===== config.mk =====
export PLATFORM = ihp-sg13g2
export DESIGN_NAME = sdram_slot_arbiter
export DESIGN_NICKNAME = d
export VERILOG_FILES = /design/src/rtl/amstrad_mem_pkg.sv /design/src/rtl/mem_req_latch.sv /design/src/rtl/sdram_slot_arbiter.sv
export SDC_FILE = /design/constraint.sdc
export NUM_CORES = 1
export LEC_CHECK = 0
export ABC_AREA = 1
export ABC_CLOCK_PERIOD_IN_PS = 1600
export BUFFER_PORTS_ARGS = -buffer_cell sg13g2_buf_2
export CAP_MARGIN = 20
export CORE_MARGIN = 20
export CORE_UTILIZATION = 54
export DETAILED_ROUTE_END_ITERATION = 16
export PLACE_DENSITY = 0.82
export SETUP_SLACK_MARGIN = 0.4
export SLEW_MARGIN = 15
export SYNTH_ARGS = -nofsm -noshare
export SYNTH_HDL_FRONTEND = slang
export SYNTH_SLANG_ARGS = --single-unit
export TNS_END_PERCENT = 100

===== constraint.sdc =====
create_clock -name clk_sys -period 1.6 [get_ports clk_sys]
set_input_delay 0.32 -clock clk_sys [delete_from_list [all_inputs] [get_ports clk_sys]]
set_output_delay 0.32 -clock clk_sys [all_outputs]
set_load 0.02 [all_outputs]

===== src/rtl/amstrad_mem_pkg.sv =====
// amstrad_mem_pkg: shared tag type and slot constants for the SDRAM slot arbiter
package amstrad_mem_pkg;
    typedef enum logic [1:0] {TAG_NONE, TAG_VID, TAG_CPU} mem_tag_e;
    localparam logic [3:0] PH_VID = 4'd0;
    localparam logic [3:0] PH_CPU = 4'd8;
    localparam int FRAME_LEN = 16;
endpackage


===== src/rtl/mem_req_latch.sv =====
// mem_req_latch: request capture with pending flag, edge-detect or strobe mode
module mem_req_latch #(
    parameter int ADDR_W = 23,
    parameter bit EDGE = 1'b1
) (
    input  logic              clk_sys,
    input  logic              reset,
    input  logic              req,
    input  logic              we_in,
    input  logic              en,
    input  logic              clr,
    input  logic [ADDR_W-1:0] addr,
    input  logic [1:0]        bank,
    input  logic [7:0]        din,
    output logic              pend,
    output logic              we,
    output logic [ADDR_W-1:0] addr_q,
    output logic [1:0]        bank_q,
    output logic [7:0]        din_q
);
    logic req_d;
    logic take;

    // edge mode ignores new edges while pending; strobe mode lets a new strobe overwrite
    assign take = en && req && (EDGE ? (!req_d && !pend) : 1'b1);

    // capture request fields; a fresh capture wins over a same-cycle clear
    always_ff @(posedge clk_sys) begin
        if (reset) begin
            req_d  <= 1'b0;
            pend   <= 1'b0;
            we     <= 1'b0;
            addr_q <= '0;
            bank_q <= '0;
            din_q  <= '0;
        end else begin
            req_d <= req;
            if (take) begin
                pend   <= 1'b1;
                we     <= we_in;
                addr_q <= addr;
                bank_q <= bank;
                din_q  <= din;
            end else if (clr) begin
                pend <= 1'b0;
            end
        end
    end
endmodule


===== src/rtl/sdram_slot_arbiter.sv =====
// sdram_slot_arbiter: 16-cycle time-slot sharing of the SDRAM core between video, CPU and boot loader
module sdram_slot_arbiter
    import amstrad_mem_pkg::*;
#(
    parameter int ADDR_W = 23,
    parameter int RD_LAT = 5,
    parameter logic [6:0] VID_HI = 7'b1000000
) (
    input  logic              clk_sys,
    input  logic              reset,
    input  logic              clkref,
    input  logic              boot_mode,
    input  logic              boot_req,
    input  logic [ADDR_W-1:0] boot_addr,
    input  logic [1:0]        boot_bank,
    input  logic [7:0]        boot_din,
    output logic              boot_ack,
    input  logic              cpu_rd,
    input  logic              cpu_wr,
    input  logic [ADDR_W-1:0] cpu_addr,
    input  logic [1:0]        cpu_bank,
    input  logic [7:0]        cpu_din,
    output logic [7:0]        cpu_dout,
    output logic              cpu_ack,
    input  logic [15:0]       vid_addr,
    input  logic [1:0]        vid_bank,
    output logic [7:0]        vid_dout,
    output logic              vid_valid,
    output logic              sd_cmd_valid,
    output logic              sd_cmd_we,
    output logic [ADDR_W-1:0] sd_cmd_addr,
    output logic [1:0]        sd_cmd_bank,
    output logic [7:0]        sd_cmd_din,
    input  logic              sd_rd_valid,
    input  logic [7:0]        sd_rd_data
);
    generate
        if (RD_LAT < 1 || RD_LAT > 7) begin : g_bad_lat
            $error("sdram_slot_arbiter: RD_LAT must be 1..7");
        end
    endgenerate

    logic [3:0]        phase, phase_n, cnt;
    mem_tag_e          tag;
    logic              boot_pend, boot_we, cpu_pend, cpu_we;
    logic [ADDR_W-1:0] boot_a, cpu_a, cmd_addr_n;
    logic [1:0]        boot_b, cpu_b, cmd_bank_n;
    logic [7:0]        boot_d, cpu_d, cmd_din_n;
    logic              tmo, tag_free, vid_go, boot_go, cpu_go, rd_go, cmd_we_n;

    mem_req_latch #(.ADDR_W(ADDR_W), .EDGE(1'b0)) u_boot (
        .clk_sys(clk_sys), .reset(reset), .req(boot_req), .we_in(1'b1), .en(1'b1), .clr(boot_go),
        .addr(boot_addr), .bank(boot_bank), .din(boot_din),
        .pend(boot_pend), .we(boot_we), .addr_q(boot_a), .bank_q(boot_b), .din_q(boot_d)
    );

    mem_req_latch #(.ADDR_W(ADDR_W), .EDGE(1'b1)) u_cpu (
        .clk_sys(clk_sys), .reset(reset), .req(cpu_rd | cpu_wr), .we_in(cpu_wr), .en(!boot_mode), .clr(cpu_go),
        .addr(cpu_addr), .bank(cpu_bank), .din(cpu_din),
        .pend(cpu_pend), .we(cpu_we), .addr_q(cpu_a), .bank_q(cpu_b), .din_q(cpu_d)
    );

    // slot decisions are made against the phase of the next cycle so command outputs can be registered
    always_comb begin
        phase_n    = clkref ? 4'd0 : (phase == 4'(FRAME_LEN - 1) ? phase : phase + 4'd1);
        tmo        = tag != TAG_NONE && cnt == 4'(RD_LAT + 2);
        tag_free   = tag == TAG_NONE || sd_rd_valid || tmo;
        vid_go     = !sd_cmd_valid && phase_n == PH_VID && !boot_mode && tag_free;
        boot_go    = !sd_cmd_valid && phase_n == PH_CPU && boot_pend;
        cpu_go     = !sd_cmd_valid && phase_n == PH_CPU && !boot_pend && cpu_pend && !boot_mode && (cpu_we || tag_free);
        rd_go      = vid_go || (cpu_go && !cpu_we);
        cmd_we_n   = boot_go ? boot_we : (cpu_go && cpu_we);
        cmd_addr_n = vid_go ? ADDR_W'({VID_HI, vid_addr}) : boot_go ? boot_a : cpu_go ? cpu_a : '0;
        cmd_bank_n = vid_go ? vid_bank : boot_go ? boot_b : cpu_go ? cpu_b : 2'd0;
        cmd_din_n  = boot_go ? boot_d : (cpu_go && cpu_we) ? cpu_d : 8'd0;
    end

    // phase, read tag with timeout, command strobe and read-data steering
    always_ff @(posedge clk_sys) begin
        if (reset) begin
            phase        <= 4'd15;
            tag          <= TAG_NONE;
            cnt          <= 4'd0;
            sd_cmd_valid <= 1'b0;
            sd_cmd_we    <= 1'b0;
            sd_cmd_addr  <= '0;
            sd_cmd_bank  <= 2'd0;
            sd_cmd_din   <= 8'd0;
            boot_ack     <= 1'b0;
            cpu_ack      <= 1'b0;
            vid_valid    <= 1'b0;
            cpu_dout     <= 8'hFF;
            vid_dout     <= 8'hFF;
        end else begin
            phase        <= phase_n;
            tag          <= vid_go ? TAG_VID : (cpu_go && !cpu_we) ? TAG_CPU : tag_free ? TAG_NONE : tag;
            cnt          <= (rd_go || tag == TAG_NONE) ? 4'd0 : cnt + 4'd1;
            sd_cmd_valid <= vid_go || boot_go || cpu_go;
            sd_cmd_we    <= cmd_we_n;
            sd_cmd_addr  <= cmd_addr_n;
            sd_cmd_bank  <= cmd_bank_n;
            sd_cmd_din   <= cmd_din_n;
            boot_ack     <= boot_go;
            cpu_ack      <= (cpu_go && cpu_we) || (sd_rd_valid && tag == TAG_CPU);
            vid_valid    <= sd_rd_valid && tag == TAG_VID;
            cpu_dout     <= (sd_rd_valid && tag == TAG_CPU) ? sd_rd_data : cpu_dout;
            vid_dout     <= (sd_rd_valid && tag == TAG_VID) ? sd_rd_data : vid_dout;
        end
    end
endmodule


## Word-level counts from Yosys, hierarchy flattened

Index checks and enable logic that the tools add are counted.

- Logic and storage cells: 92
- Output and inout bits: 54
- Register bits after elaboration: 135
- Bits of input ports: 100

- Multiplexer cells: 18
- Bitwise logic cells: 1
- Equal/unequal tests: 5
- Add/sub/neg operators: 2
- Reductions and logical operators: 40

Operators by type and width:

| cell | count |
|---|---|
| $mux W23 | 3 |
| $logic_and A1 B1 Y1 | 17 |
| $mux W8 | 2 |
| $mux W2 | 5 |
| $add A4 B1 Y4 const B | 2 |
| $eq A4 B4 Y1 const B | 2 |
| $logic_or A1 B1 Y1 | 8 |
| $mux W4 | 2 |
| $reduce_bool A2 Y1 | 4 |
| $logic_not A1 Y1 | 6 |
| $mux W1 | 6 |
| $eq A4 B3 Y1 const B | 1 |
| $logic_not A4 Y1 | 1 |
| $reduce_or A2 Y1 | 2 |
| $reduce_bool A3 Y1 | 1 |
| $eq A2 B1 Y1 const B | 1 |
| $eq A2 B2 Y1 const B | 1 |
| $logic_not A2 Y1 | 1 |
| $or A1 B1 Y1 | 1 |

## Logic depth before layout (Yosys ltp)

Gate-level depths: netlist of the first run.

- Depth after elaboration: 13
- Depth in mapped cells: 13
- Mapped depth without buffers: 12

## Cells and area by module

Synthesis of the first run repeated with hierarchy kept, for this count alone.

- Cell total of the unflattened synthesis: 847
- Area, all modules: 12,628.2 µm²

Modules (own cells, without submodules):

| module | cells each | instances | sequential area each (µm²) | area each (µm²) |
|---|---|---|---|---|
| sdram_slot_arbiter | 362 | 1 | 3,135.3 | 5,588.4 |
| mem_req_latch (u_boot) | 258 | 1 | 1,714.6 | 3,752.2 |
| mem_req_latch (u_cpu) | 227 | 1 | 1,763.6 | 3,287.7 |

## Worst setup path after synthesis of the first run

OpenSTA, ideal clock, no wires.

- Kind: input to register
- From: in clkref
- To: reg sd_cmd_din[0]
- Arrival time: 1.027 ns
- Slack: 0.446 ns
- Data required time: 1.473 ns
- Buffers on the path: 2
- Stages on the path: 11
- Setup time: 0.127 ns
- Path through: inv_1 > nand2_2 > nor2_1 > nand2_1 > nor2_2 > buf_8 > nand2_2 > nor2_2 > buf_8 > nand2_2 > o21ai_1

- Cells in the longest elaborated chain, start to end: 10
- Elaborated cells between the ends (all ways): 11
- Those cells by class: 1 x eq/ne; 3 x mux; 7 x reduce/logical

Ends and longest elaborated chain:

| what | RTL line | text |
|---|---|---|
| start: declaration | sdram_slot_arbiter.sv:11 | `input logic clkref,` |
| $mux W4 * | sdram_slot_arbiter.sv:65 | `phase_n = clkref ? 4'd0 : (phase == 4'(FRAME_LEN - 1) ? phase : phase + 4'd1);` |
| $eq A4 B4 Y1 * | sdram_slot_arbiter.sv:69, sdram_slot_arbiter.sv:70 |  |
| $logic_and A1 B1 Y1 * | sdram_slot_arbiter.sv:69, sdram_slot_arbiter.sv:70 |  |
| $logic_and A1 B1 Y1 (4 in series) | sdram_slot_arbiter.sv:70 | `cpu_go = !sd_cmd_valid && phase_n == PH_CPU && !boot_pend && cpu_pend && !boot_mode && (cpu_we \|\| tag_free);` |
| $logic_and A1 B1 Y1 | sdram_slot_arbiter.sv:75 | `cmd_din_n = boot_go ? boot_d : (cpu_go && cpu_we) ? cpu_d : 8'd0;` |
| $mux W8 | sdram_slot_arbiter.sv:75 |  |
| $mux W8 * | sdram_slot_arbiter.sv:75 |  |
| end signal: assignment | sdram_slot_arbiter.sv:102 | `sd_cmd_din <= cmd_din_n;` |
| end: declaration | sdram_slot_arbiter.sv:33 | `output logic [7:0] sd_cmd_din,` |

Every way passes the cells marked *; elsewhere a longest branch is shown, timed or not.
A chain may end at the register's enable or synchronous reset.

## Final worst setup path of the first run

- From: reg phase[0]
- To: reg sd_cmd_din[7]

- Cells in the longest elaborated chain, start to end: 12
- Elaborated cells between the ends (all ways): 14
- Those cells by class: 1 x add/sub; 2 x eq/ne; 4 x mux; 7 x reduce/logical

Ends and longest elaborated chain:

| what | RTL line | text |
|---|---|---|
| start: declaration | sdram_slot_arbiter.sv:43 | `logic [3:0] phase, phase_n, cnt;` |
| start signal: assignment | sdram_slot_arbiter.sv:95 | `phase <= phase_n;` |
| $add A4 B1 Y4 or $eq A4 B4 Y1 (tied branches) | sdram_slot_arbiter.sv:65 |  |
| $mux W4 * (2 in series) | sdram_slot_arbiter.sv:65 |  |
| $eq A4 B4 Y1 * | sdram_slot_arbiter.sv:69, sdram_slot_arbiter.sv:70 |  |
| $logic_and A1 B1 Y1 * | sdram_slot_arbiter.sv:69, sdram_slot_arbiter.sv:70 |  |
| $logic_and A1 B1 Y1 (4 in series) | sdram_slot_arbiter.sv:70 |  |
| $logic_and A1 B1 Y1 | sdram_slot_arbiter.sv:75 |  |
| $mux W8 | sdram_slot_arbiter.sv:75 |  |
| $mux W8 * | sdram_slot_arbiter.sv:75 |  |

Marked as above.

==> flow_metrics.tcl, run 1 <==
set metrics [dict create \
    status "finished, violations left" \
    violations "fanout limit" \
    reg2reg_from "phase[0]$_SDFF_PP1_" \
    setup_tns_ns 0 \
    dr_wl_metal4_um 914 \
    antenna_found_initial 0 \
    tightestPinTransition_ns 0.242 \
    cts_root_buf "buf_8" \
    post-route-period-util_pct 83.8 \
    critPathMaxFanout 8 \
    crit_path_start_kind "flop" \
    globalplace.congestion 0.542 \
    critPathCapture "sd_cmd_din[7]$_SDFF_PP0_" \
    worst_clock_skew_ns 0.00568 \
    clkTransAtPathRegs_ns 0.03 \
    cts_tree "done" \
    r2r-end "sd_cmd_din[7]$_SDFF_PP0_" \
    cts_max_level 5 \
    grt_max_degree 17 \
    ys_seq_area_share_pct 60.4 \
    drive_gt1_share_pct 25.2 \
    p_leak_uw 0.364 \
    synth_common_cells "dfrbpq_1, a21oi_1, inv_1, o21ai_1, nand2_1" \
    cts.sinks 135 \
    synth_flop_cell "dfrbpq_1" \
    r2r_cells 12 \
    hold_class "in2reg" \
    finalHoldViolations 0 \
    vias 5383 \
    syn_avg_cell_area_um2 16.6 \
    dp.cells 977 \
    areaGrowthSynthToFinish_pct 42.1 \
    viasPerCell 5.12 \
    yosysTopAreaCell "dfrbpq_1" \
    drv_cap 0 \
    timing.fmax_mhz 746 \
    startpoint "phase[0]$_SDFF_PP1_" \
    critical_path_class "reg2reg" \
    clock_latency_ns 0.36 \
    wl_metal2_mm 13.3 \
    synth_most_common_cell "dfrbpq_1" \
    period_minus_slack_ns 1.34 \
    drv_slew 0 \
    endpoint_kind "flop" \
    cts_buffer_depth 3 \
    vdd_ir_drop_max_mv 7.97 \
    rsz0062_at_grt "true" \
    diodes 0 \
    die_h_um 182 \
    grt_util_all_layers_pct 9.70 \
    taps 0 \
    final_cells 1052 \
    slew_headroom_pct 90.3 \
    die_area_um2 33300 \
    wirelength_mm 24.4 \
    yosysWarningCount 1 \
    syn_area_um2 10900 \
    fillers 765 \
    ys_top_cells_by_area "dfrbpq_1, a21oi_1, o21ai_1" \
    synthCells 658 \
    hpwlAfterDp_mm 17.9 \
    synth.distinct_cells 23 \
    wl_metal3_mm 10.2 \
    synth_top_area_share_pct 60.4 \
    portBuffers 153 \
    wl_per_cell_um 23.2 \
    initial_core_util_pct 56.6 \
    arrival_ns 1.57 \
    synth-seq-cells 135 \
    drt_iter0_markers 319 \
    drc 0 \
    powerDensity_nw_per_um2 611 \
    fp.dieW_um 182 \
    fin_nets 1147 \
    grt_overflow 0 \
    ios 154 \
    setup_violations 0 \
    rows 36 \
    grt_pass1_wl_mm 36.6 \
    postRouteAntennaNets 0 \
    numCtsBuffers 49 \
    required_ns 1.83 \
    grt_pass1_vias 5431 \
    ff2ff_setup_slack_ns 0.26 \
    drv_fanout 1 \
    coreArea_um2 19300 \
    dr.pass1.iters 4 \
]
==> layer usage <==
layer | track usage (%) | part of all wire [%] | vias up
Metal5 | 0 | 0.078 | -
Metal2 | 24.9 | 54 | 2347
Metal3 | 14.7 | 42 | 139
Metal1 | - | - | 2893
Metal4 | 0.472 | 3.7 | 4
==> kinds of logic after synthesis <==
family	share of synthesized area, %
other	0.0663
and+or+nand+nor	14.6
DFF	60.4
AOI/OAI and AO/OA	15.9
buffers and inverters	8.62
xor gates and xnor gates	0.398
==> cells in the final DEF, fill, tap and decap left out, types with 3 or more instances in the layout <==
cell / Yosys / final
a21oi_1: 98 / 96
buf_1: 32 / 70
buf_16: 0 / 21
buf_2: 5 / 160
buf_4: 1 / 3
buf_8: 5 / 42
dfrbpq_1: 135 / 131
dfrbpq_2: 0 / 4
inv_1: 94 / 101
nand2_1: 73 / 67
nand2_2: 14 / 20
nand2b_1: 3 / 3
nand3_1: 43 / 43
nor2_1: 13 / 6
nor2_2: 2 / 9
nor2b_1: 33 / 33
nor3_1: 3 / 3
o21ai_1: 94 / 94
tiehi: 1 / 135
==> area by class of cell <==
| cell class | count | area, µm² | area share (%) |
|---|---|---|---|
| sequential | 135 | 6620 | 42.6 |
| inverter | 96 | 533 | 3.43 |
| tie | 135 | 980 | 6.30 |
| multi-input combinational | 383 | 3440 | 22.1 |
| timing repair buffer | 247 | 2440 | 15.7 |
| clock inverter | 7 | 38.1 | 0.245 |
| clock buffer | 49 | 1500 | 9.67 |
==> power breakdown <==
group	total, µW	switching (µW)	internal (µW)
Combinational	560	318	242
Sequential	4770	56.7	4710
Clock	4170	1200	2970
==> state kept, by name (all words and copies together), names as in the netlist, 2 cells and up <==
signal         flops
tag                2
cpu_dout           8
u_boot.bank_q      2
u_cpu.bank_q       2
cnt                4
u_cpu.din_q        8
phase              4
sd_cmd_din         8
vid_dout           8
sd_cmd_bank        2
u_boot.din_q       8
sd_cmd_addr       23
u_cpu.addr_q      23
u_boot.addr_q     23
==> how the worst min path moves through the flow <==
stage | from | end | slack (ns) | cells past startpoint
after floorplan | u_cpu.addr_q[16]$_SDFFE_PP0P_ | u_cpu.addr_q[16]$_SDFFE_PP0P_ | 0.27 | 2
after global placement | u_cpu.addr_q[19]$_SDFFE_PP0P_ | u_cpu.addr_q[19]$_SDFFE_PP0P_ | 0.28 | 2
after detailed placement | u_cpu.addr_q[19]$_SDFFE_PP0P_ | u_cpu.addr_q[19]$_SDFFE_PP0P_ | 0.28 | 2
after CTS | boot_din[6] | u_boot.din_q[6]$_SDFFE_PP0P_ | 0.11 | 3
after global routing | boot_din[6] | u_boot.din_q[6]$_SDFFE_PP0P_ | 0.09 | 3
final | boot_din[7] | u_boot.din_q[7]$_SDFFE_PP0P_ | 0.13 | 3
==> worst max-delay path, stage by stage (launching register included) <==
cell	delay [ns]
dfrbpq_2	0.19
buf_1	0.09
xnor2_1	0.09
nand2_1	0.08
nand2_1	0.06
nand2_1	0.07
nor2_2	0.10
buf_2	0.12
nand2_2	0.08
nor2_2	0.12
buf_8	0.12
nand2_2	0.05
o21ai_1	0.05
==> timing repair <==
action,CTS,global route
endpoints found under the setup margin,42,44
resized for setup,50,18
endpoints found under the hold margin,0,0
setup buffers,9,10
pin swaps,14,7
hold buffers,0,0
==> metrics by stage <==
stage | hold WS, ns | setup WS [ns] | utilization [%] | cell area, µm² | power [µW]
after floorplan | 0.266 | 0.446 | - | 11900 | 5060
after global placement | 0.275 | 0.112 | 69.6 | 13400 | 5240
after detailed placement | 0.278 | 0.0830 | 69.6 | 13400 | 5260
after CTS | 0.108 | 0.290 | 79.3 | 15300 | 9500
after global routing | 0.0868 | 0.184 | 80.5 | 15600 | 9780
final | 0.125 | 0.259 | 80.5 | 15600 | 9500
Note: power is estimated with default switching activity, not from simulation.
==> run 2: changes to the inputs <==
- ABC_CLOCK_PERIOD_IN_PS: 1600 -> 1100
- CORE_UTILIZATION: 54 -> 49
- PLACE_DENSITY: 0.82 -> 0.78
- clock period: 1.6 -> 1.1 ns (I/O delays scaled with it)
==> flow_metrics.tcl, run 2 (same netlist as run 1, synthesis figures left out) <==
set metrics [dict create \
    grt_pass1_vias 6039 \
    r2r_cells 10 \
    crit_path_top_delay_cell "dfrbpq_2" \
    fin_nets 1207 \
    setup_violations 44 \
    numCtsBuffers 49 \
    hold_path_depth 3 \
    ios 154 \
    violations "fanout limit, setup timing" \
    grt_util_all_layers_pct 10.7 \
    regArea_um2 6710 \
    finalHoldViolations 0 \
    endpoint_kind "flop" \
    grt_max_degree 17 \
    hpwlAfterDp_mm 19.1 \
    ff2ff_setup_slack_ns -0.31 \
    antenna_found_initial 0 \
    wl_metal2_mm 17.2 \
    rows 38 \
    hp-start "boot_addr[8]" \
    final_util_pct 83.0 \
    vias 5991 \
    p_leak_uw 0.429 \
    viasPerCell 5.38 \
    wl_per_cell_um 27.3 \
    globalplace.congestion 0.543 \
    die_h_um 189 \
    final_common_cell "tiehi" \
    arrival_ns 1.64 \
    clkTransAtPathRegs_ns 0.03 \
    status "finished, violations left" \
    finalWorstSetupSlack_ns -0.313 \
    critPathMaxFanout 6 \
    critical_path_class "reg2reg" \
    rsz0062_at_grt "true" \
    wirelength_mm 30.4 \
    clock_latency_ns 0.37 \
    cts_max_level 5 \
    period_minus_slack_ns 1.41 \
    portBuffers 153 \
    highest_layer "Metal4" \
    drv_fanout 1 \
    powerDensity_nw_per_um2 800 \
    drc 0 \
    grt_pass1_wl_mm 43.3 \
    drive_gt1_share_pct 36.1 \
    die_area_um2 35900 \
    crit_buf_inv 2 \
    tightestPinTransition_ns 0.216 \
    drt_iter0_markers 436 \
    taps 0 \
    dr.pass1.iters 5 \
    cts_tree "done" \
    vdd_ir_drop_max_mv 16.0 \
    fp.dieW_um 189 \
    coreArea_um2 21400 \
    cts_root_buf "buf_8" \
    r2r-end "sd_cmd_addr[19]$_SDFF_PP0_" \
    timing.fmax_mhz 708 \
    layout_common_cells "tiehi, buf_8, buf_2" \
    drv_slew 0 \
    grt_overflow 0 \
    cts_buffer_depth 3 \
    reg2reg_from "phase[1]$_SDFF_PP1_" \
    postRouteAntennaNets 0 \
    slew_headroom_pct 91.4 \
    min_to "u_boot.addr_q[8]$_SDFFE_PP0P_" \
    final_cells 1113 \
    dr_wl_metal4_mm 1.38 \
    fillers 724 \
    critPathMaxStageDelay_ns 0.20 \
    required_ns 1.33 \
    path_delay_family "simple AND/OR/NAND/NOR gates" \
    initial_core_util_pct 51.0 \
    areaGrowthSynthToFinish_pct 62.6 \
    crit_path_start_kind "flop" \
    drv_cap 0 \
    crit_chain "nand3_1 -> nand2_1 -> nand2_2 -> nor2_2 -> nand2_2 -> nor2_2 -> buf_1 -> buf_2 -> nand3_1 -> a21oi_1" \
    top_regs "sd_cmd_addr: 23 flops, u_boot.addr_q: 23 flops, u_cpu.addr_q: 23 flops" \
    total_power_uw 14200 \
    wl_metal3_mm 11.8 \
    cts.sinks 135 \
    diodes 0 \
    hold_class "in2reg" \
    multiInputGateArea_um2 3660 \
    dp.cells 1003 \
    worst_clock_skew_ns 0.00900 \
    post-route-period-util_pct 128 \
]
-- run 2: cell types whose count changed in the layout (fill, tap and decap cells not counted), sizes merged --
cell | previous run | this run
buf | 296 | 356
dlygate4sd3 | 0 | 1
-- run 2: worst register-to-register path, stage delays in order (launching register included) --
cell and delay, ns:
dfrbpq_2 0.20, nand3_1 0.13, nand2_1 0.10, nand2_2 0.08, nor2_2 0.07, nand2_2 0.05, nor2_2 0.12, buf_1 0.15
buf_2 0.13, nand3_1 0.12, a21oi_1 0.13
-- run 2: cell type report --
class	count	share of cell area, %
clock buffers	50	8.49
clock inverters	7	0.214
inverters	96	3.27
multi-input cells	383	20.5
flip-flops and latches	135	37.7
tie cells	135	5.51
repair buffers	307	24.2
-- run 2: timing repair --
| action | 4_1_cts | 5_1_grt |
|---|---|---|
| setup buffers | 31 | 21 |
| pin swaps | 21 | 14 |
| endpoints found under the setup margin | 152 | 154 |
| hold buffers | 0 | 1 |
| hold endpoints to repair | 0 | 1 |
| resized for setup | 178 | 42 |
-- run 2: where the power goes --
part / internal, µW / switching, µW
registers: 6870 / 103
clock network: 4330 / 1840
logic: 539 / 549
-- run 2: per-layer routing --
layer,vias up,track usage (%)
Metal1,3022,-
Metal2,2734,28.6
Metal3,235,15.6
Metal4,0,0.211
Metal5,-,0
-- run 2: worst max path at each step --
stage | end | start | cells past startpoint
floorplan | sd_cmd_din[0]$_SDFF_PP0_ | phase[1]$_SDFF_PP1_ | 12
global placement | sd_cmd_addr[18]$_SDFF_PP0_ | clkref | 10
detailed placement | sd_cmd_addr[5]$_SDFF_PP0_ | clkref | 11
CTS | sd_cmd_addr[7]$_SDFF_PP0_ | phase[1]$_SDFF_PP1_ | 12
global route | sd_cmd_addr[9]$_SDFF_PP0_ | phase[1]$_SDFF_PP1_ | 13
finish | sd_cmd_addr[19]$_SDFF_PP0_ | phase[1]$_SDFF_PP1_ | 10
-- run 2: per-stage QoR --
step	area, µm²	setup TNS, ns	setup WS, ns	hold WS [ns]
finish	17800	-10.15	-0.313	0.0240
floorplan	12500	0	0.00450	0.252
CTS	17400	-5.77	-0.186	0.00211
global placement	14000	-4.57	-0.147	0.275
detailed placement	14000	-5.72	-0.203	0.279
global route	17800	-14.20	-0.387	0.00830
